===== src/rtl/wb_arbiter_if.sv =====
// Bundle of write-back arbiter signals: ALU and long-latency result inputs, register-file write port, hazard query.
// Handshake: a mem result transfers on a rising edge where mem_valid && mem_ready; an ALU result is taken on any edge where alu_valid && !alu_stall, otherwise upstream holds alu_* stable.
interface wb_arbiter_if #(
    parameter int DATA_WIDTH = 32,
    parameter int ADR_WIDTH  = 5,
    parameter int DEPTH      = 4
);
    logic                         alu_valid;
    logic [ADR_WIDTH-1:0]         alu_rd;
    logic [DATA_WIDTH-1:0]        alu_data;
    logic                         alu_stall;
    logic                         mem_valid;
    logic                         mem_ready;
    logic [ADR_WIDTH-1:0]         mem_rd;
    logic [DATA_WIDTH-1:0]        mem_data;
    logic                         we3;
    logic [ADR_WIDTH-1:0]         wa3;
    logic [DATA_WIDTH-1:0]        wd3;
    logic [ADR_WIDTH-1:0]         rs1;
    logic [ADR_WIDTH-1:0]         rs2;
    logic                         rs1_pending;
    logic                         rs2_pending;
    logic [$clog2(DEPTH):0]       count;

    modport slave (
        input  alu_valid, alu_rd, alu_data, mem_valid, mem_rd, mem_data, rs1, rs2,
        output alu_stall, mem_ready, we3, wa3, wd3, rs1_pending, rs2_pending, count
    );

    modport master (
        output alu_valid, alu_rd, alu_data, mem_valid, mem_rd, mem_data, rs1, rs2,
        input  alu_stall, mem_ready, we3, wa3, wd3, rs1_pending, rs2_pending, count
    );
endinterface


===== src/rtl/wb_arbiter.sv =====
// Write-back arbiter: merges single-cycle ALU results with a FIFO of long-latency results
// into one registered register-file write port, and flags source registers with writes in flight.
module wb_arbiter #(
    parameter int DATA_WIDTH = 32,
    parameter int ADR_WIDTH  = 5,
    parameter int DEPTH      = 4
) (
    input  logic          clk,
    input  logic          rst_n,
    wb_arbiter_if.slave   bus
);
    localparam int PTR_W = $clog2(DEPTH);
    localparam int CNT_W = PTR_W + 1;
    localparam logic [CNT_W-1:0] FULL_CNT = CNT_W'(DEPTH);

    logic [ADR_WIDTH-1:0]  rd_q   [DEPTH];
    logic [DATA_WIDTH-1:0] data_q [DEPTH];
    logic [PTR_W-1:0]      wr_ptr, rd_ptr;
    logic [CNT_W-1:0]      count;

    logic                  full, empty, mem_fire, push, pop, sel_valid;
    logic [ADR_WIDTH-1:0]  sel_rd;
    logic [DATA_WIDTH-1:0] sel_data;

    logic                  we3_r;
    logic [ADR_WIDTH-1:0]  wa3_r;
    logic [DATA_WIDTH-1:0] wd3_r;

    logic [DEPTH-1:0]      occupied;
    logic [PTR_W-1:0]      offset;
    logic                  hit1, hit2;

    assign full     = (count == FULL_CNT);
    assign empty    = (count == '0);
    assign mem_fire = bus.mem_valid && !full;

    assign bus.mem_ready = !full;
    assign bus.alu_stall = bus.alu_valid && full;
    assign bus.count     = count;
    assign bus.we3       = we3_r;
    assign bus.wa3       = wa3_r;
    assign bus.wd3       = wd3_r;

    // A full queue outranks the ALU so the long-latency pipe can never deadlock.
    always_comb begin
        sel_valid = 1'b0;
        sel_rd    = '0;
        sel_data  = '0;
        pop       = 1'b0;
        push      = mem_fire;
        if (full) begin
            sel_valid = 1'b1;
            sel_rd    = rd_q[rd_ptr];
            sel_data  = data_q[rd_ptr];
            pop       = 1'b1;
        end else if (bus.alu_valid) begin
            sel_valid = 1'b1;
            sel_rd    = bus.alu_rd;
            sel_data  = bus.alu_data;
        end else if (!empty) begin
            sel_valid = 1'b1;
            sel_rd    = rd_q[rd_ptr];
            sel_data  = data_q[rd_ptr];
            pop       = 1'b1;
        end else if (mem_fire) begin
            sel_valid = 1'b1;
            sel_rd    = bus.mem_rd;
            sel_data  = bus.mem_data;
            push      = 1'b0;
        end
    end

    always_ff @(posedge clk) begin
        if (push) begin
            rd_q[wr_ptr]   <= bus.mem_rd;
            data_q[wr_ptr] <= bus.mem_data;
        end
    end

    always_ff @(posedge clk or negedge rst_n) begin
        if (!rst_n) begin
            wr_ptr <= '0;
            rd_ptr <= '0;
            count  <= '0;
        end else begin
            if (push) wr_ptr <= wr_ptr + 1'b1;
            if (pop)  rd_ptr <= rd_ptr + 1'b1;
            count <= count + CNT_W'(push) - CNT_W'(pop);
        end
    end

    // Register x0 is consumed like any other entry but never written.
    always_ff @(posedge clk or negedge rst_n) begin
        if (!rst_n) begin
            we3_r <= 1'b0;
            wa3_r <= '0;
            wd3_r <= '0;
        end else if (sel_valid) begin
            we3_r <= (sel_rd != '0);
            wa3_r <= sel_rd;
            wd3_r <= sel_data;
        end else begin
            we3_r <= 1'b0;
        end
    end

    always_comb begin
        occupied = '0;
        offset   = '0;
        hit1     = we3_r && (wa3_r == bus.rs1);
        hit2     = we3_r && (wa3_r == bus.rs2);
        for (int j = 0; j < DEPTH; j++) begin
            offset      = PTR_W'(j) - rd_ptr;
            occupied[j] = ({1'b0, offset} < count);
            if (occupied[j] && rd_q[j] == bus.rs1) hit1 = 1'b1;
            if (occupied[j] && rd_q[j] == bus.rs2) hit2 = 1'b1;
        end
    end

    assign bus.rs1_pending = (bus.rs1 != '0) && hit1;
    assign bus.rs2_pending = (bus.rs2 != '0) && hit2;
endmodule


===== src/flat_wrapper.sv =====
// flat-port wrapper written by rule: the top's interface ports become plain ports
module wb_arbiter_flat 
#(
    parameter int DATA_WIDTH = 32,
    parameter int ADR_WIDTH  = 5,
    parameter int DEPTH      = 4
)
  (clk, rst_n, bus_alu_valid, bus_alu_rd, bus_alu_data, bus_mem_valid, bus_mem_rd, bus_mem_data, bus_rs1, bus_rs2, bus_alu_stall, bus_mem_ready, bus_we3, bus_wa3, bus_wd3, bus_rs1_pending, bus_rs2_pending, bus_count);
  wb_arbiter_if #(.DATA_WIDTH(DATA_WIDTH), .ADR_WIDTH(ADR_WIDTH), .DEPTH(DEPTH)) bus_i ();
  input  logic clk;
  input  logic rst_n;
  input wire logic [$bits(bus_i.alu_valid)-1:0] bus_alu_valid;
  input wire logic [$bits(bus_i.alu_rd)-1:0] bus_alu_rd;
  input wire logic [$bits(bus_i.alu_data)-1:0] bus_alu_data;
  input wire logic [$bits(bus_i.mem_valid)-1:0] bus_mem_valid;
  input wire logic [$bits(bus_i.mem_rd)-1:0] bus_mem_rd;
  input wire logic [$bits(bus_i.mem_data)-1:0] bus_mem_data;
  input wire logic [$bits(bus_i.rs1)-1:0] bus_rs1;
  input wire logic [$bits(bus_i.rs2)-1:0] bus_rs2;
  output wire logic [$bits(bus_i.alu_stall)-1:0] bus_alu_stall;
  output wire logic [$bits(bus_i.mem_ready)-1:0] bus_mem_ready;
  output wire logic [$bits(bus_i.we3)-1:0] bus_we3;
  output wire logic [$bits(bus_i.wa3)-1:0] bus_wa3;
  output wire logic [$bits(bus_i.wd3)-1:0] bus_wd3;
  output wire logic [$bits(bus_i.rs1_pending)-1:0] bus_rs1_pending;
  output wire logic [$bits(bus_i.rs2_pending)-1:0] bus_rs2_pending;
  output wire logic [$bits(bus_i.count)-1:0] bus_count;
  assign bus_i.alu_valid = bus_alu_valid;
  assign bus_i.alu_rd = bus_alu_rd;
  assign bus_i.alu_data = bus_alu_data;
  assign bus_i.mem_valid = bus_mem_valid;
  assign bus_i.mem_rd = bus_mem_rd;
  assign bus_i.mem_data = bus_mem_data;
  assign bus_i.rs1 = bus_rs1;
  assign bus_i.rs2 = bus_rs2;
  assign bus_alu_stall = bus_i.alu_stall;
  assign bus_mem_ready = bus_i.mem_ready;
  assign bus_we3 = bus_i.we3;
  assign bus_wa3 = bus_i.wa3;
  assign bus_wd3 = bus_i.wd3;
  assign bus_rs1_pending = bus_i.rs1_pending;
  assign bus_rs2_pending = bus_i.rs2_pending;
  assign bus_count = bus_i.count;
  wb_arbiter #(.DATA_WIDTH(DATA_WIDTH), .ADR_WIDTH(ADR_WIDTH), .DEPTH(DEPTH)) u_core (.clk(clk), .rst_n(rst_n), .bus(bus_i));
endmodule

===== config.mk =====
export PLATFORM = ihp-sg13g2
export DESIGN_NAME = wb_arbiter_flat
export DESIGN_NICKNAME = d
export VERILOG_FILES = /design/src/rtl/wb_arbiter_if.sv /design/src/rtl/wb_arbiter.sv /design/src/flat_wrapper.sv
export SDC_FILE = /design/constraint.sdc
export NUM_CORES = 1
export LEC_CHECK = 0
export ABC_AREA = 1
export BUFFER_PORTS_ARGS = -buffer_cell sg13g2_buf_2
export CORE_ASPECT_RATIO = 1.4
export CORE_UTILIZATION = 60
export DETAILED_ROUTE_END_ITERATION = 7
export PLACE_DENSITY = 0.87
export REMOVE_ABC_BUFFERS = 1
export SLEW_MARGIN = 10
export SYNTH_ARGS = -nofsm -noshare
export SYNTH_HDL_FRONTEND = slang
export SYNTH_SLANG_ARGS = --single-unit

===== constraint.sdc =====
create_clock -name clk -period 1.7 [get_ports clk]
set_input_delay 0.34 -clock clk [delete_from_list [all_inputs] [get_ports clk]]
set_output_delay 0.34 -clock clk [all_outputs]
set_load 0.02 [all_outputs]

# Yosys cells after proc, flatten, opt, wreduce, memory -nomap -nowiden
# Memories as Yosys holds them, arrays and structs flattened.
# Index checks and enable logic that the tools add are counted.
dict set report classes {
  n_addsub 8
  multipliers 0
  n_div 0
  order_cmp 4
  n_eq_ne 11
  shift 0
  n_mux 29
  n_bitwise 0
  reduce_logical 19
}
# cell n
set ops {}
lappend ops {{32-bit two-way mux} 4}
lappend ops {{5-bit == test} 10}
lappend ops {{1-bit two-way mux} 21}
lappend ops {{5-bit two-way mux} 4}
lappend ops {{5-bit nonzero test} 3}
lappend ops {{1-bit logical AND} 14}
lappend ops {{2-bit by 3-bit < comparator with 1-bit output} 4}
lappend ops {{2-bit by 1-bit adder with 2-bit output, second input constant} 2}
lappend ops {{1-bit by 2-bit subtractor with 2-bit output, first input constant} 2}
lappend ops {{2-bit subtractor, first input constant} 2}
lappend ops {{3-bit by 1-bit adder with 3-bit output} 1}
lappend ops {{3-bit == test, second input constant} 1}
lappend ops {{3-bit zero test} 1}
lappend ops {{3-bit by 1-bit subtractor with 3-bit output} 1}
lappend ops {{1-bit zero test} 1}
dict set report totals {
  ff_bits 45
  latch_bits 0
  mem_bits_rw 148
  mem_bits_ro 0
  in_bits 88
  memories 2
}
# memory words word_bits rd rd_clocked_by_memory_dff wr line
set memory_table {}
lappend memory_table {u_core.data_q 4 32 1 0 1 wb_arbiter.sv:17} ;# logic [DATA_WIDTH-1:0] data_q [DEPTH];
lappend memory_table {u_core.rd_q 4 5 5 0 1 wb_arbiter.sv:16} ;# logic [ADR_WIDTH-1:0] rd_q [DEPTH];

# Longest topological paths before layout
# Gate-level depths: netlist of run 1.
dict set report depth {
  word_depth 9
  ltp_mapped 12
  ltp_nobuf 9
}

# Least setup slack after synthesis of run 1
# No wires, ideal clock.
dict set report synth_path {
  path_type {input port to output port}
  start {input port bus_rs2[4]}
  end {output port bus_rs2_pending}
  t_arrival_ns 0.989
  required_time_ns 1.360
  path_slack_ns 0.371
  path_stages 6
  path_buffers 1
  path_cell_list {buf_1 xnor2_1 nand2_1 nor3_1 a21oi_1 a21oi_1}
}
dict set report synth_via {
  elab_chain_len 7
  word_cells_on_any_way 16
  classes_between {eq/ne (5); mux (4); reduce/logical (7)}
}
# item line
set synth_lines {}
lappend synth_lines {{start, declared} flat_wrapper.sv:19} ;# input wire logic [$bits(bus_i.rs2)-1:0] bus_rs2;
lappend synth_lines {{5-bit == test, on equally long branches} {wb_arbiter.sv:111, wb_arbiter.sv:116}}
lappend synth_lines {{1-bit logical AND, on equally long branches} {wb_arbiter.sv:111, wb_arbiter.sv:116}}
lappend synth_lines {{1-bit two-way mux (4 in a row)} wb_arbiter.sv:116} ;# if (occupied[j] && rd_q[j] == bus.rs2) hit2 = 1'b1;
lappend synth_lines {{1-bit logical AND *} wb_arbiter.sv:121} ;# assign bus.rs2_pending = (bus.rs2 != '0) && hit2;
lappend synth_lines {{end, declared} flat_wrapper.sv:26} ;# output wire logic [$bits(bus_i.rs2_pending)-1:0] bus_rs2_pending;
# Mark *: on every way between the ends. The rest lies on a longest branch, timed or not.

# Worst setup path in the final report of run 1
dict set report layout_path {
  start {register u_core.rd_ptr[0]}
  end {output port bus_rs1_pending}
}
dict set report layout_via {
  elab_chain_len 8
  word_cells_on_any_way 17
  classes_between {add/sub (4); order compare (4); mux (4); reduce/logical (5)}
}
# item line
set layout_lines {}
lappend layout_lines {{start, declared} wb_arbiter.sv:18} ;# logic [PTR_W-1:0] wr_ptr, rd_ptr;
lappend layout_lines {{start signal, assigned} wb_arbiter.sv:87} ;# if (pop) rd_ptr <= rd_ptr + 1'b1;
lappend layout_lines {{1-bit by 2-bit subtractor with 2-bit output} wb_arbiter.sv:113} ;# offset = PTR_W'(j) - rd_ptr;
lappend layout_lines {{2-bit by 3-bit < comparator with 1-bit output} wb_arbiter.sv:114} ;# occupied[j] = ({1'b0, offset} < count);
lappend layout_lines {{1-bit logical AND} wb_arbiter.sv:115} ;# if (occupied[j] && rd_q[j] == bus.rs1) hit1 = 1'b1;
lappend layout_lines {{1-bit two-way mux (3 in a row)} wb_arbiter.sv:115}
lappend layout_lines {{1-bit two-way mux *} wb_arbiter.sv:115}
lappend layout_lines {{1-bit logical AND *} wb_arbiter.sv:120} ;# assign bus.rs1_pending = (bus.rs1 != '0) && hit1;
lappend layout_lines {{end, declared} flat_wrapper.sv:25} ;# output wire logic [$bits(bus_i.rs1_pending)-1:0] bus_rs1_pending;
# Marked as above.

==> results of run 1 <==
cell usage after synthesis:
cell type	number
a21o_1	4
a21oi_1	82
a21oi_2	1
a22oi_1	32
buf_1	34
buf_16	8
buf_2	15
buf_4	17
buf_8	19
dfrbpq_1	193
inv_1	121
inv_2	3
inv_4	1
nand2_1	167
nand2_2	65
nand2b_1	35
nand3_1	77
nand4_1	3
nor2_1	22
nor2_2	3
nor2b_1	5
nor3_1	9
nor4_1	2
o21ai_1	232
tiehi	1
xnor2_1	24
xor2_1	28
per-layer routing:
metal	vias up	track usage	wire [um]
Metal1	4698	-	-
Metal2	4181	0.297	20900
Metal3	330	0.167	16200
Metal4	0	0.000859	2150
Metal5	-	0	0
logic make-up after synthesis:
family                    count (synthesis)  share of synthesized area
and+or+nand+nor                         388                      0.175
AOI/OAI and AO/OA                       351                      0.172
buffers and inverters                   218                      0.113
DFF                                     193                      0.500
xor gates and xnor gates                 52                     0.0399
other                                     1                   0.000384
worst register-to-register path: stages, from the launching register on:
cell,delay (ns)
dfrbpq_1,0.27
nor2_1,0.13
nand2_2,0.08
nand2_2,0.10
nor2_2,0.15
nand2_2,0.17
buf_2,0.17
buf_1,0.18
o21ai_1,0.13
path summary, 6_finish.rpt:
path | from | end | slack (ns) | depth (start not counted)
worst max-delay path | u_core.rd_ptr[0]$_DFFE_PN0P_ | bus_rs1_pending | 0.08 | 7
worst min-delay path | rst_n | u_core.bus.wd3[3]$_DFFE_PN0P_ | 0.20 | 1
worst max register to register | u_core.bus.count[2]$_DFF_PN0_ | u_core.data_q[3][18]$_DFFE_PP_ | 0.19 | 8
worst min register to register | u_core.data_q[2][24]$_DFFE_PP_ | u_core.data_q[2][24]$_DFFE_PP_ | 0.29 | 2
max in group asynchronous | rst_n | u_core.bus.wd3[29]$_DFFE_PN0P_ | 1.00 | 3
min in group clk | bus_mem_data[17] | u_core.data_q[3][17]$_DFFE_PP_ | 0.22 | 3
cells in the final DEF, fill, tap and decap left out, types with 2 or more instances in the layout:
master / Yosys / layout
inv_1: 121 / 122
a21o_1: 4 / 4
a21oi_2: 1 / 3
xnor2_1: 24 / 24
nand2b_1: 35 / 35
nor2_2: 3 / 5
buf_4: 17 / 2
buf_16: 8 / 16
nand4_1: 3 / 3
nor2b_1: 5 / 4
nand3_1: 77 / 77
inv_2: 3 / 3
a21oi_1: 82 / 80
xor2_1: 28 / 28
tiehi: 1 / 148
dfrbpq_1: 193 / 188
nand2_2: 65 / 67
o21ai_1: 232 / 232
buf_2: 15 / 144
nor3_1: 9 / 9
buf_8: 19 / 36
nand2_1: 167 / 165
buf_1: 34 / 117
nor2_1: 22 / 20
dfrbpq_2: 0 / 5
nor4_1: 2 / 2
a22oi_1: 32 / 32
metrics by stage:
stage | power (W) | hold slack (ns) | setup TNS (ns) | utilization
2_1_floorplan | 0.0133 | 0.260 | -112.89 | -
3_3_place_gp | 0.0149 | 0.278 | 0 | 0.667
3_5_place_dp | 0.0152 | 0.280 | 0 | 0.667
4_1_cts | 0.0194 | 0.199 | 0 | 0.716
5_1_grt | 0.0205 | 0.195 | -0.0316 | 0.718
6_report | 0.0196 | 0.205 | 0 | 0.718
flip-flops by register name, summed over array words and instances (netlist names):
signal and count:
u_core.bus.we3 1, u_core.rd_ptr 2, u_core.wr_ptr 2, u_core.rd_q 20, u_core.bus.wd3 32, u_core.bus.wa3 5
u_core.data_q 128, u_core.bus.count 3
power by group:
| group | internal [W] | total [W] | switching (W) |
|---|---|---|---|
| logic | 0.00205 | 0.00541 | 0.00336 |
| clock network | 0.00279 | 0.00417 | 0.00138 |
| registers | 0.00901 | 0.00996 | 0.000951 |
| total | 0.0139 | 0.0196 | 0.00570 |
what timing repair did:
action,in CTS,in global routing
cloned,0,0
endpoints found under the hold margin,0,0
endpoints found under the setup margin,3,3
setup buffers,1,2
hold buffers,0,0
resized for setup,4,12
pin swaps,1,4
layout make-up:
| cell class | instances | area [um^2] |
|---|---|---|
| Inverter | 125 | 691 |
| Clock inverter | 1 | 5.44 |
| Timing Repair Buffer | 266 | 2260 |
| Tie cell | 148 | 1070 |
| Multi-Input combinational cell | 791 | 7360 |
| Clock buffer | 49 | 1500 |
| Fill cell | 1380 | 8790 |
| Sequential cell | 193 | 9460 |
==> flow_metrics.tcl, run 1 <==
set metrics [dict create \
    outcome "finished with violations" \
    failed_checks "max-fanout violations" \
    ant_nets 0 \
    crit_path_frequent_cell "a21oi_1" \
    fmax_ghz 0.618 \
    cpPeakStageDelay_ns 0.23 \
    yosys-top-cells-area "dfrbpq_1 (50%), o21ai_1 (11%), nand2_1 (6.4%), a21oi_1 (3.9%), nand2_2 (3.7%)" \
    antenna_found_initial 0 \
    place.gp.congestion 0.513 \
    placed_cell_area_mm2 0.0208 \
    dp.cells 1520 \
    clock_path_buffers 3 \
    cp_data_required_time_ns 1.36 \
    powerDensity_mw_per_mm2 875 \
    crit_fanout 6 \
    h-tree-depth 5 \
    drt_first_pass_iters 5 \
    drive_gt1_frac 0.180 \
    via_per_inst 5.85 \
    synth_cell_type_count 27 \
    maxCapViolCount 0 \
    period_needed_ns 1.62 \
    cts.clk_slew.worst_paths_ns 0.03 \
    n_tap_cell 0 \
    wl_um 39200 \
    cts_root_buffer "buf_8" \
    chipHeight_um 245 \
    cts_num_sinks 193 \
    design_area_mm2 0.0223 \
    cp_top_family "flip-flops" \
    yosysTopAreaCell "dfrbpq_1" \
    netlist_instances 1203 \
    hold_class "in -> async" \
    cts_made_buffers 49 \
    path_buf_inv 2 \
    final_cells 1573 \
    worst_pin_slew_ns 0.264 \
    wl_per_cell_um 24.9 \
    slew_violations 0 \
    cp.arrival_ns 1.28 \
    vias 9209 \
    die_area_mm2 0.0454 \
    grt_pass1_wl_um 60800 \
    crit_slowest_cell "dfrbpq_2" \
    final-hold-violation-count 0 \
    setup_ws_ns 0.0810 \
    worstSetupPathType "reg -> out" \
    crit_path_cell_trace "xor2_1 -> inv_1 -> nand2_1 -> nand3_1 -> a21oi_1 -> a21oi_1 -> buf_2" \
    num_rows 55 \
    ys_ff_latch 193 \
    p_leak_nw 712 \
    setup.worst_path.start_class "flop" \
    slew_headroom 0.895 \
    core_mm2 0.0311 \
    start_util 0.608 \
    drc 0 \
    dp.final_hpwl_um 30000 \
    grtUsageTotal 0.114 \
    initialDrtViolationCount 629 \
    first_global_vias 9003 \
    skew_ns 0.00660 \
    diodes 0 \
    grt_max_degree 17 \
    synth_warnings 1 \
    gr-total-overflow 0 \
    final_nets 1662 \
    clk_latency_ns 0.37 \
    period_share 0.952 \
    cts_tree "built" \
    die_x_um 185 \
    syn_area_per_cell_um2 15.7 \
    drv_fanout 1 \
    areaGrowthSynthToFinish_pct 18.1 \
    yosysSeqAreaShare 0.500 \
    port_buffers 132 \
    ioPinCount 133 \
    cp-end-kind "output port" \
    setup_viol 0 \
    pre_cts_ws_ns 0.0671 \
    yosysTopAreaCellShare 0.500 \
    syn_area_mm2 0.0189 \
    peakVddDrop_mv 21.3 \
]
No activity file was read; power rests on OpenSTA's default activity.
==> run 2, diff against run 1 <==
- ABC_CLOCK_PERIOD_IN_PS: not set -> 1700
- PLACE_DENSITY: 0.87 -> not set
- PLACE_DENSITY_LB_ADDON: not set -> 0.12
==> flow_metrics.tcl, run 2 (synthesis gave the netlist of run 1 again) <==
set metrics [dict create \
    crit_fanout 5 \
    drc 0 \
    period_share 0.975 \
    final-hold-violation-count 0 \
    clk_latency_ns 0.37 \
    die_x_um 185 \
    initialDrtViolationCount 545 \
    cts_made_buffers 49 \
    cts_hold_buffers 0 \
    drv_fanout 1 \
    start_util 0.608 \
    diodes 0 \
    die_area_mm2 0.0454 \
    slew_headroom 0.889 \
    cts_root_buffer "buf_8" \
    holdPathStages 3 \
    drt_first_pass_iters 5 \
    layout_commonest_cell "o21ai_1" \
    drive_gt1_frac 0.188 \
    antenna_found_initial 0 \
    fmax_ghz 0.603 \
    wl_um 37900 \
    cp_data_required_time_ns 1.36 \
    grtUsageTotal 0.110 \
    first_global_vias 8869 \
    failed_checks "max-fanout violations" \
    worstSetupPathType "reg -> out" \
    p_leak_nw 682 \
    pre_cts_ws_ns 0.143 \
    place.gp.congestion 0.519 \
    largest_reg_flops 128 \
    regMostFlops "u_core.data_q" \
    setup_tns_ns 0 \
    num_rows 55 \
    setup.worst_path.start_class "flop" \
    reg2reg_depth 9 \
    h-tree-depth 5 \
    cp-startpoint "u_core.rd_ptr[0]$_DFFE_PN0P_" \
    cts_tree "built" \
    cp-end-kind "output port" \
    setup_viol 0 \
    wl_per_cell_um 23.9 \
    grt_pass1_wl_um 58800 \
    clock_path_buffers 3 \
    ioPinCount 133 \
    outcome "finished with violations" \
    cp.arrival_ns 1.32 \
    cts_num_sinks 193 \
    final_nets 1677 \
    via_per_inst 5.65 \
    cts.clk_slew.worst_paths_ns 0.03 \
    hold_class "in -> reg" \
    dp.final_hpwl_um 29200 \
    power_w 0.0195 \
    setup_ws_ns 0.0428 \
    hold_start "bus_mem_data[14]" \
    postLayoutCoreUtil 0.725 \
    gr-total-overflow 0 \
    port_buffers 132 \
    worst_pin_slew_ns 0.278 \
    mostFrequentLayoutCells "o21ai_1 (232), dfrbpq_1 (189), nand2_1 (167), buf_2 (154), tiehi (148)" \
    core_mm2 0.0311 \
    n_tap_cell 0 \
    placed_cell_area_mm2 0.0209 \
    skew_ns 0.00566 \
    peakVddDrop_mv 13.3 \
    slew_violations 0 \
    period_needed_ns 1.66 \
    rsz0062_at_grt "yes" \
    vias 8966 \
    grt_max_degree 17 \
    worst_r2r_startpoint "u_core.rd_ptr[1]$_DFFE_PN0P_" \
    powerDensity_mw_per_mm2 866 \
    areaGrowthSynthToFinish_pct 19.3 \
    chipHeight_um 245 \
    ant_nets 0 \
    maxCapViolCount 0 \
    design_area_mm2 0.0226 \
]
[run 2: changes by cell type in the layout (fill, tap and decap cells not counted), sizes merged]
cell  delta
buf     +15
[run 2: cell type report]
cell class	instances	area, um^2
Tie cell	148	1070
Fill cell	1462	8570
Clock buffer	49	1500
Inverter	125	691
Clock inverter	1	5.44
Multi-Input combinational cell	791	7340
Timing Repair Buffer	281	2490
Sequential cell	193	9460
[run 2: per-stage QoR]
step	std cells	hold WS, ns
5_1_grt	1588	0.205
2_1_floorplan	1257	0.260
4_1_cts	1577	0.193
3_5_place_dp	1526	0.280
6_report	1588	0.225
3_3_place_gp	1526	0.277
[run 2: what timing repair did]
item	CTS	global route
hold endpoints to repair	0	0
gates resized for setup	3	7
setup buffers	1	11
pin swaps	1	4
endpoints found under the setup margin	2	4
[run 2: worst max-delay path, stage by stage (launching register included)]
cell and delay [ns]:
dfrbpq_2 0.20, xor2_1 0.19, buf_1 0.11, o21ai_1 0.05, nand2_1 0.05, nor2b_1 0.10, nor2_1 0.05, a21oi_1 0.07
buf_2 0.11
[run 2: routing by layer]
layer   share of wire  wire (um)  GRT usage
Metal2           0.55      20900      0.285
Metal3           0.41      15700      0.166
Metal4          0.035       1320          0
Metal5        0.00047         18          0
[run 2: path summary, 6_finish.rpt]
check	endpoint	slack [ns]
setup reg to reg	u_core.bus.wd3[4]$_DFFE_PN0P_	0.22
setup / recovery	bus_rs1_pending	0.04
hold reg to reg	u_core.wr_ptr[0]$_DFFE_PN0P_	0.28
min in group asynchronous	u_core.bus.wd3[28]$_DFFE_PN0P_	0.27
max in group asynchronous	u_core.bus.count[1]$_DFF_PN0_	1.04
hold / removal	u_core.data_q[1][14]$_DFFE_PP_	0.22
[run 2: where the power goes]
part | internal, W | switching [W]
logic | 0.00215 | 0.00329
clock network | 0.00279 | 0.00137
registers | 0.00901 | 0.000927
total | 0.0140 | 0.00558
